`src/rtl/ysyx_22040365_hazard_ctrl.sv`:
```
// ysyx_22040365_hazard_ctrl: interlock, flush and forward-select control
// for the 5-stage pipeline, with a memory-wait watchdog and stall counter.
module ysyx_22040365_hazard_ctrl #(
    parameter int MEM_TIMEOUT = 255
) (
    input  logic        clk,
    input  logic        rst,
    input  logic        rs1_en_23,
    input  logic        rs2_en_23,
    input  logic [4:0]  rs1_addr_23,
    input  logic [4:0]  rs2_addr_23,
    input  logic        rd_en_34,
    input  logic [4:0]  rd_addr_34,
    input  logic        is_load_34,
    input  logic        rd_en_45,
    input  logic [4:0]  rd_addr_45,
    input  logic        mem_req_45,
    input  logic        mem_ready,
    input  logic        redirect_ex,
    output logic        stall_pc,
    output logic        stall_23,
    output logic        stall_mem_ex,
    output logic        bubble_34,
    output logic        flush_23,
    output logic [1:0]  fwd_rs1_sel_34,
    output logic [1:0]  fwd_rs2_sel_34,
    output logic        mem_timeout_err,
    output logic [31:0] perf_stall_cnt
);

    localparam int CW = $clog2(MEM_TIMEOUT + 1);
    localparam logic [CW-1:0] TMO = CW'(MEM_TIMEOUT);

    typedef enum logic {
        RUN      = 1'b0,
        MEM_WAIT = 1'b1
    } state_t;

    state_t         r_state;
    logic [CW-1:0]  r_wait_cnt;
    logic [1:0]     r_fwd1;
    logic [1:0]     r_fwd2;
    logic           r_err;
    logic [31:0]    r_perf;

    logic           w_mem_stall;
    logic           w_lu_rs1;
    logic           w_lu_rs2;
    logic           w_load_use;
    logic           w_redirect;
    logic           w_lu_stall;
    logic [1:0]     w_fwd1;
    logic [1:0]     w_fwd2;
    logic [CW-1:0]  w_cnt_nxt;

    function automatic logic [1:0] f_sel(
        input logic       en,
        input logic [4:0] addr
    );
        logic [1:0] sel;
        sel = 2'b00;
        if (en && addr != 5'd0 && rd_en_34 && addr == rd_addr_34)
            sel = 2'b01;
        else if (en && addr != 5'd0 && rd_en_45 && addr == rd_addr_45)
            sel = 2'b10;
        return sel;
    endfunction

    // All control outputs are gated by rst so they read 0 while in reset
    assign w_mem_stall = rst & mem_req_45 & ~mem_ready;
    assign w_lu_rs1    = rs1_en_23 & (rs1_addr_23 == rd_addr_34);
    assign w_lu_rs2    = rs2_en_23 & (rs2_addr_23 == rd_addr_34);
    assign w_load_use  = rst & is_load_34 & rd_en_34
                       & (rd_addr_34 != 5'd0) & (w_lu_rs1 | w_lu_rs2);
    assign w_redirect  = rst & redirect_ex & ~w_mem_stall;
    assign w_lu_stall  = w_load_use & ~redirect_ex & ~w_mem_stall;

    assign stall_mem_ex = w_mem_stall;
    assign stall_pc     = w_mem_stall | w_lu_stall;
    assign stall_23     = w_mem_stall | w_lu_stall;
    assign bubble_34    = w_redirect | w_lu_stall;
    assign flush_23     = w_redirect;

    assign w_fwd1 = f_sel(rs1_en_23, rs1_addr_23);
    assign w_fwd2 = f_sel(rs2_en_23, rs2_addr_23);

    assign w_cnt_nxt = (r_wait_cnt == TMO) ? r_wait_cnt
                                           : r_wait_cnt + CW'(1);

    always_ff @(posedge clk or negedge rst) begin
        if (!rst) begin
            r_state    <= RUN;
            r_wait_cnt <= '0;
            r_err      <= 1'b0;
        end else begin
            unique case (r_state)
                RUN: begin
                    if (w_mem_stall) begin
                        r_state    <= MEM_WAIT;
                        r_wait_cnt <= '0;
                    end
                end
                MEM_WAIT: begin
                    if (mem_ready) begin
                        r_state <= RUN;
                    end else begin
                        r_wait_cnt <= w_cnt_nxt;
                        if (w_cnt_nxt == TMO)
                            r_err <= 1'b1;
                    end
                end
            endcase
        end
    end

    always_ff @(posedge clk or negedge rst) begin
        if (!rst) begin
            r_fwd1 <= 2'b00;
            r_fwd2 <= 2'b00;
        end else if (!w_mem_stall) begin
            r_fwd1 <= bubble_34 ? 2'b00 : w_fwd1;
            r_fwd2 <= bubble_34 ? 2'b00 : w_fwd2;
        end
    end

    always_ff @(posedge clk or negedge rst) begin
        if (!rst)
            r_perf <= '0;
        else if (stall_pc && r_perf != 32'hFFFF_FFFF)
            r_perf <= r_perf + 32'd1;
    end

    assign fwd_rs1_sel_34  = r_fwd1;
    assign fwd_rs2_sel_34  = r_fwd2;
    assign mem_timeout_err = r_err;
    assign perf_stall_cnt  = r_perf;

endmodule

```
`config.mk`:
```
export PLATFORM = asap7
export DESIGN_NAME = ysyx_22040365_hazard_ctrl
export DESIGN_NICKNAME = d
export VERILOG_FILES = /design/src/rtl/ysyx_22040365_hazard_ctrl.sv
export SDC_FILE = /design/constraint.sdc
export NUM_CORES = 1
export LEC_CHECK = 0
export BUFFER_PORTS_ARGS = -buffer_cell BUFx2_ASAP7_75t_R
export CAP_MARGIN = 15
export CORE_MARGIN = 1
export CORE_UTILIZATION = 55
export CORNER = BC
export DETAILED_ROUTE_END_ITERATION = 6
export PLACE_DENSITY = 0.9
export SKIP_CTS_REPAIR_TIMING = 1
export SLEW_MARGIN = 15
export SYNTH_ARGS = -nofsm -noshare
export SYNTH_HDL_FRONTEND = slang
export SYNTH_SLANG_ARGS = --single-unit
```
`constraint.sdc`:
```
# times in ps, capacitances in fF
create_clock -name clk -period 350 [get_ports clk]
set_input_delay 70 -clock clk [delete_from_list [all_inputs] [get_ports clk]]
set_output_delay 70 -clock clk [all_outputs]
set_load 0.5 [all_outputs]
```
== Word level (Yosys, flattened, before mapping) ==
Cells that the tools add are included.

* Register bits: 46
* Bits in writable memories: 0
* Word-level logic and storage cells: 65
* Memories: 0
* Bits in read-only memories: 0
* Output and inout port bits: 42
* Input port bits: 30
* Latch bits: 0

* Multiplexer cells: 13
* Equality and inequality tests: 9
* Magnitude comparators: 0
* Bitwise gates (word level): 19
* $add $sub $neg: 2
* Reduce and logical (&&, ||, !) cells: 16
* Multiply operators: 0
* Shift-type cells: 0
* Divide/modulo/power cells: 0

{| class="wikitable"
|+ Operators by type and width
! operator !! number
|-
| $add A32 B1 Y32 const B || 1
|-
| $ne A32 B32 Y1 const B || 1
|-
| $mux W8 || 3
|-
| $eq A5 B5 Y1 || 4
|-
| $eq A8 B8 Y1 const B || 2
|-
| $pmux W8 S2 || 1
|-
| $reduce_bool A5 Y1 || 3
|-
| $and A1 B1 Y1 || 12
|-
| $mux W2 || 6
|-
| $logic_and A1 B1 Y1 || 11
|-
| $add A8 B1 Y8 const B || 1
|-
| $ne A2 B2 Y1 const B || 2
|-
| $not A1 Y1 || 4
|-
| $or A1 B1 Y1 || 3
|-
| $reduce_and A3 Y1 || 1
|-
| $mux W1 || 2
|-
| $pmux W1 S2 || 1
|-
| $reduce_and A2 Y1 || 1
|}

== Logic depth before layout (Yosys ltp) ==
Gate-level depths: netlist of the first run.

* Word-level depth: 8
* Gate-level depth with buffers: 8
* Depth with buffers taken out: 7

== Worst setup path after synthesis of the first run ==
Ideal clock, no wire load.

* Kind: register to register
* From: reg r_perf[0] (netlist: perf_stall_cnt[0])
* To: reg r_perf[7] (netlist: perf_stall_cnt[7])
* Data required time: 335.3 ps
* Stages on the path, launching flop included: 9
* Path buffers: 1
* Setup time: 14.7 ps
* Setup slack: 80.3 ps
* Data arrival time: 255.0 ps
* Path through: DFFASRHQNx1 -> OR5x1 -> OR4x2 -> OR3x2 -> OA22x2 -> NAND2x2 -> BUFx6f -> OR3x1 -> XNOR2x2

* Longest elaborated chain between the ends: 2
* Elaborated cells on any way between the ends: 3
* Classes of those cells: add/sub (1); eq/ne (1); reduce/logical (1)

{| class="wikitable"
|+ Ends and longest elaborated chain
! item !! line !! source
|-
| start, declared || 44 || <nowiki>logic [31:0] r_perf;</nowiki>
|-
| start signal, assigned || 130 || <nowiki>r_perf <= r_perf + 32'd1;</nowiki>
|-
| branches (longest 2 deep; another with $add A32 B1 Y32) || n/a ||
|}

Several ways; the timed one is not identified.
A chain may end at the register's enable or synchronous reset.

== Final worst setup path of the first run ==
* From: reg r_perf[0] (netlist: perf_stall_cnt[0])
* To: reg r_perf[18] (netlist: perf_stall_cnt[18])

The elaborated chain is that of the path after synthesis.

==> flow_summary.ini, run 1 <==
[worst_setup_path]
rr_startpoint = perf_stall_cnt[0]
criticalPathCategory = flop to flop
cp.arrival_ps = 344
crit_path_start_kind = flop
crit_required_ps = 376
rr_endpoint = perf_stall_cnt[18]
reg2reg_depth = 7
cpPeakStageDelay_ps = 59
path_max_fanout = 30
endpoint_kind = flop
slowest_stage = DFFASRHQNx1
rrSetupSlack_ps = 32
crit_chain = OR5x1, OR4x2, OR3x2, OA22x2, NAND2x2, NOR3x1, AOI21x1

[floorplan]
initial_core_util_pct = 56.45
die_area_sq_um = 111.5
num_rows = 31
ioPinCount = 72
coreArea_sq_um = 71.41
die_w_microns = 10.56
die_y_microns = 10.56

[power_and_ir_drop]
p_leak_nw = 26.92
ir_drop_mv = 2.024
p_per_area_nw_per_um2 = 7069

[grt]
grt_pass1_vias = 2793
m3_usage_pct = 17.86
top_usage_layer = M3
grtUsageTotal_pct = 8.718
grt.m2_usage_pct = 17.85
grt-ovfl-total = 0
m4_usage_pct = 4.345
grt_max_degree = 47
grt_first_pass_wirelength_microns = 1268

[route]
viasPerCell = 6.516
drc = 0
drtIter0Drc = 70
routedWlPerCell_microns = 1.690
drt_wl_total_microns = 769
drtAntennaViolNets = 0
drtPass1Iterations = 4
vias = 2965

[sta]
hold_viol = 0
setup_tns_ps = 0
fin_crit_sh_pct = 90.91
maxSlewHeadroom_pct = 66.96
setup_violations = 0
slew_violations = 0
skew_ps = 3.797
fmax_mhz = 3143
layout_min_cycle_time_ps = 318.2
worstMarginPinSlew_ps = 105.7
rsz0062_at_grt = no

[yosys]
synth_ff_type = DFFASRHQNx1
yosys_warnings = 1
yosysMostFrequentCell = INVx1
avgSynthCellArea_sq_um = 0.1461
ys_ff_latch = 46
synth_area_sq_um = 40.31
synth_top_area_share_pct = 43.25
synth.area.top_cells = DFFASRHQNx1 43%, XNOR2x2 10%, INVx1 5.4%, OR3x1 4.6%, XNOR2x1 3.0%
synth_top_cell_by_area = DFFASRHQNx1
synth_commonest_cells = 50 x INVx1, 46 x DFFASRHQNx1, 26 x XNOR2x2
synthCells = 276
synth_cell_type_count = 35
synthArstFlopShare_pct = 100.0
ys_seq_area_share_pct = 43.25

[cts]
insertion_delay_ps = 40
clock_path_buffers = 2
cts_root_buf = BUFx2
clock-sinks = 46
cts_tree = done
clk_pin_slew_ps = 27
htree_levels = 2
cts_buffers = 5

[worst_hold_path]
min_path_type = flop to flop
min_to = mem_timeout_err
hold_depth = 1
holdCritStartpoint = mem_timeout_err

[place]
hpwlAfterDp_microns = 626.9
dpl.cell_count = 449
gp_congestion = 0.5420
port_buffers = 71

[job]
cap_violations = 0

[final_layout]
layout.core_utilization_pct = 68.99
diodes = 0
area_growth_syn_to_layout_pct = 22.21
drive_gt1_share_pct = 35.37
final_cells = 455
fin_nets = 424

[run_status]
outcome = complete, no violations
==> state kept, by name, indices dropped and copies added, names as in the netlist <==
register,count
fwd_rs1_sel_34,2
mem_timeout_err,1
fwd_rs2_sel_34,2
r_state,1
r_wait_cnt,8
perf_stall_cnt,32
==> final cells by class <==
type / instances / area (sq um)
multi-input cells: 172 / 19.96
repair buffers: 72 / 5.263
well taps: 62 / 1.808
clock buffers: 6 / 0.5395
fillers: 377 / 22.15
tie cells: 46 / 2.012
flip-flops and latches: 46 / 17.44
inverters: 51 / 2.245
==> how the worst max path moves through the flow <==
stage,startpoint,to,slack [ps],cells after the start
6_report,perf_stall_cnt[0],perf_stall_cnt[18],32,7
5_1_grt,perf_stall_cnt[0],perf_stall_cnt[18],23,7
4_1_cts,perf_stall_cnt[0],perf_stall_cnt[18],36,7
3_5_place_dp,perf_stall_cnt[0],perf_stall_cnt[18],40,7
3_3_place_gp,perf_stall_cnt[0],perf_stall_cnt[9],46,7
2_1_floorplan,perf_stall_cnt[0],perf_stall_cnt[7],80,8
==> kinds of logic (layout without fill, tap and decap cells) <==
group           after synthesis  in the layout  share of synthesized area, %
simple gates                 93             93                         22.78
buf+inv                      57            129                         7.125
compound gates               46             46                         13.35
flops                        46             46                         43.25
xor+xnor                     33             33                         13.38
other cells                   1             46                        0.1085
==> cell usage in the layout (no fill, tap or decap), types with 7 or more instances in the layout <==
| master | instances |
|---|---|
| OR3x1 | 21 |
| BUFx2 | 76 |
| NOR2x1 | 12 |
| INVx1 | 50 |
| OR4x1 | 10 |
| OA21x2 | 8 |
| OAI21x1 | 8 |
| NAND2x1 | 10 |
| DFFASRHQNx1 | 46 |
| XNOR2x1 | 7 |
| XNOR2x2 | 26 |
| OR5x1 | 8 |
| TIEHIx1 | 46 |
==> where the power goes <==
| group | switching [W] | total [W] | internal, W |
|---|---|---|---|
| Clock | 0.0000581 | 0.0000904 | 0.0000323 |
| Sequential | 0.0000174 | 0.000172 | 0.000155 |
| Combinational | 0.0000385 | 0.0000854 | 0.0000469 |
| Total | 0.000114 | 0.000348 | 0.000234 |
==> critical path, delay by kind of cell (launching register included) <==
| family | cells | cell delay [ps] |
|---|---|---|
| and+or+nand+nor | 5 | 201 |
| DFF | 1 | 59 |
| AOI/OAI and AO/OA | 2 | 40 |
==> routing by layer <==
metal / part of all wire [%] / wire, microns / vias up
M1: - / - / 1123
M6: 0 / 0 / 0
M2: 33 / 252 / 1588
M3: 50 / 385 / 222
M7: 0 / 0 / -
M4: 13 / 103 / 32
M5: 3.5 / 27 / 0
==> per-stage QoR <==
stage,area [sq um],setup slack (ps),total power (W),hold WS (ps)
CTS,49.27,35.81,0.0003487,38.76
detailed placement,48.73,39.98,0.0002618,38.53
global route,49.27,22.90,0.0003587,40.24
global placement,48.73,45.78,0.0002601,37.51
floorplan,42.28,80.32,0.0002313,35.81
finish,49.27,31.80,0.0003483,38.06
No activity file was read; power rests on OpenSTA's default activity.
==> run 2, diff against run 1 <==
Settings changed: ABC_AREA from default to 1, PLACE_DENSITY 0.9 to 0.88.
==> flow_summary.ini, run 2 <==
[sta]
slew_violations = 0
maxSlewHeadroom_pct = 68.23
fmax_mhz = 3431
fin_crit_sh_pct = 83.28
skew_ps = 5.449
setup_violations = 0
worstMarginPinSlew_ps = 101.7
layout_min_cycle_time_ps = 291.5
setup_tns_ps = 0
rsz0062_at_grt = no
hold_viol = 0

[final_layout]
largest_reg_flops = 32
final_cell_mix = 76 x BUFx2, 66 x NAND2x1, 63 x INVx1, 62 x NOR2x1
final_cells = 605
drive_gt1_share_pct = 27.39
fillers = 465
regArea_sq_um = 17.44
multi_input_area_sq_um = 32.79
final_common_cell = BUFx2
area_growth_syn_to_layout_pct = 18.10
fin_nets = 562
diodes = 0

[power_and_ir_drop]
switchingPower_w = 0.0001980
clockPowerShare_pct = 23.6
switching_share_pct = 38.37
p_leak_nw = 33.61
ir_drop_mv = 2.983
seqPwrFrac_pct = 36.8
combPwrFrac_pct = 39.7
p_total_w = 0.0005159
p_per_area_nw_per_um2 = 8072
internal_power_w = 0.0003179

[yosys]
ys_seq_area_share_pct = 32.22
synth_cell_type_count = 28
yosysMostFrequentCell = NAND2x1
synth.area.top_cells = DFFASRHQNx1 32%, NAND2x1 11%, XOR2x2 11%, NOR2x1 10%, NAND3x1 8.3%
synthCells = 414
synth_top_area_share_pct = 32.22
yosys_warnings = 1
synth_area_sq_um = 54.12
synth_ff_type = DFFASRHQNx1
ys_ff_latch = 46
synthArstFlopShare_pct = 100.0
synth_commonest_cells = 66 x NAND2x1, 63 x INVx1, 62 x NOR2x1
synth_top_cell_by_area = DFFASRHQNx1
avgSynthCellArea_sq_um = 0.1307

[worst_setup_path]
rr_endpoint = perf_stall_cnt[15]
cp.arrival_ps = 221
criticalPathCategory = input port to primary output
cp.buffers_inverters = 2
crit_required_ps = 280
crit_path_start_kind = input port
cpLargestDelayFamily = simple AND/OR/NAND/NOR gates
path_max_fanout = 7
rrSetupSlack_ps = 69
crit_chain = BUFx2, XOR2x2, NOR2x1, NAND3x1, NOR2x1, OAI21x1, NAND2x1, BUFx2
path_depth = 8
critPathLaunch = rs2_addr_23[0]
slowest_stage = XOR2x2
cpPeakStageDelay_ps = 25
endpoint_kind = primary output
reg2reg_depth = 9
critPathCapture = stall_23
rr_startpoint = perf_stall_cnt[0]

[route]
drc = 0
drtPass1Iterations = 3
vias = 3739
drtIter0Drc = 73
drtAntennaViolNets = 0
viasPerCell = 6.180
routedWlPerCell_microns = 1.641
drt_wl_total_microns = 993

[floorplan]
coreArea_sq_um = 96.05
initial_core_util_pct = 56.34
ioPinCount = 72
die_w_microns = 11.92
die_area_sq_um = 142.1
die_y_microns = 11.92
num_rows = 36

[grt]
grt_pass1_vias = 3766
grtUsageTotal_pct = 8.898
grt-ovfl-total = 0
grt_max_degree = 47
grt_first_pass_wirelength_microns = 1647

[cts]
htree_levels = 2
cts_buffers = 5
clock-sinks = 46
cts_root_buf = BUFx2
insertion_delay_ps = 43
clk_pin_slew_ps = 31
cts_tree = done
clock_path_buffers = 2

[run_status]
outcome = complete, no violations

[job]
cap_violations = 0

[place]
dpl.cell_count = 597
hpwlAfterDp_microns = 799.5
port_buffers = 71
gp_congestion = 0.5493

[worst_hold_path]
min_path_type = flop to flop
run 2: cell types whose count changed in the layout (fill, tap and decap cells not counted), sizes merged, moves of 6 or more:
cell | before | now
AND3 | 3 | 9
AND5 | 6 | 0
AOI21 | 5 | 19
BUF | 78 | 85
INV | 51 | 67
NAND2 | 11 | 67
NAND3 | 1 | 29
NOR2 | 12 | 63
NOR3 | 2 | 8
OR3 | 23 | 3
OR5 | 8 | 0
XNOR2 | 33 | 5
XOR2 | 0 | 36
run 2: power by group through the flow:
stage / combinational (W) / clock [W] / sequential (W)
global placement: 0.000202 / 0 / 0.000194
finish: 0.000205 / 0.000122 / 0.000190
floorplan: 0.000154 / 0 / 0.000192
global route: 0.000216 / 0.000127 / 0.000191
CTS: 0.000206 / 0.000123 / 0.000190
detailed placement: 0.000206 / 0 / 0.000194
run 2: layer usage:
layer  wire length [microns]  vias to the layer above  share of wire (%)  GRT usage [%]
M7                         0                        -                  0              0
M4                        98                       47                9.9          2.834
M2                       347                     2001                 35          19.00
M3                       498                      210                 50          19.13
M5                        49                        0                4.9          2.246
M6                         0                        0                  0              0
M1                         -                     1481                  -              -
run 2: cell families (layout without fill, tap and decap cells):
| group | after synthesis | after routing | share of synthesized area, % |
|---|---|---|---|
| flip-flops | 46 | 46 | 32.22 |
| buffers and inverters | 78 | 152 | 7.112 |
| AO/OA/AOI/OAI | 50 | 50 | 10.48 |
| AND/OR/NAND/NOR | 198 | 198 | 37.96 |
| other | 1 | 46 | 0.08082 |
| XOR/XNOR | 41 | 41 | 12.15 |
run 2: cell type report:
class / count / area share (%)
tie: 46 / 3.148
sequential: 46 / 27.28
inverter: 66 / 4.585
clock buffer: 7 / 1.209
tap: 72 / 3.285
clock inverter: 1 / 0.1369
multi-input combinational: 289 / 51.30
timing repair buffer: 78 / 9.056
run 2: how the worst min path moves through the flow:
stage / from / end / depth (start not counted)
detailed placement: mem_timeout_err / mem_timeout_err / 1
finish: mem_timeout_err / mem_timeout_err / 1
floorplan: mem_timeout_err / mem_timeout_err / 1
global placement: mem_timeout_err / mem_timeout_err / 1
CTS: mem_timeout_err / mem_timeout_err / 1
global route: mem_timeout_err / mem_timeout_err / 1
run 2: through the flow:
| step | hold slack [ps] | util [%] | worst slack [ps] | cell area, sq um |
|---|---|---|---|---|
| after CTS | 37.83 | 66.55 | 59.28 | 63.92 |
| after global routing | 39.26 | 66.55 | 52.58 | 63.92 |
| after floorplan | 35.81 | - | 61.64 | 56.09 |
| final | 37.95 | 66.55 | 58.53 | 63.92 |
| after global placement | 37.08 | 65.65 | 62.58 | 63.06 |
| after detailed placement | 37.24 | 65.65 | 59.32 | 63.06 |
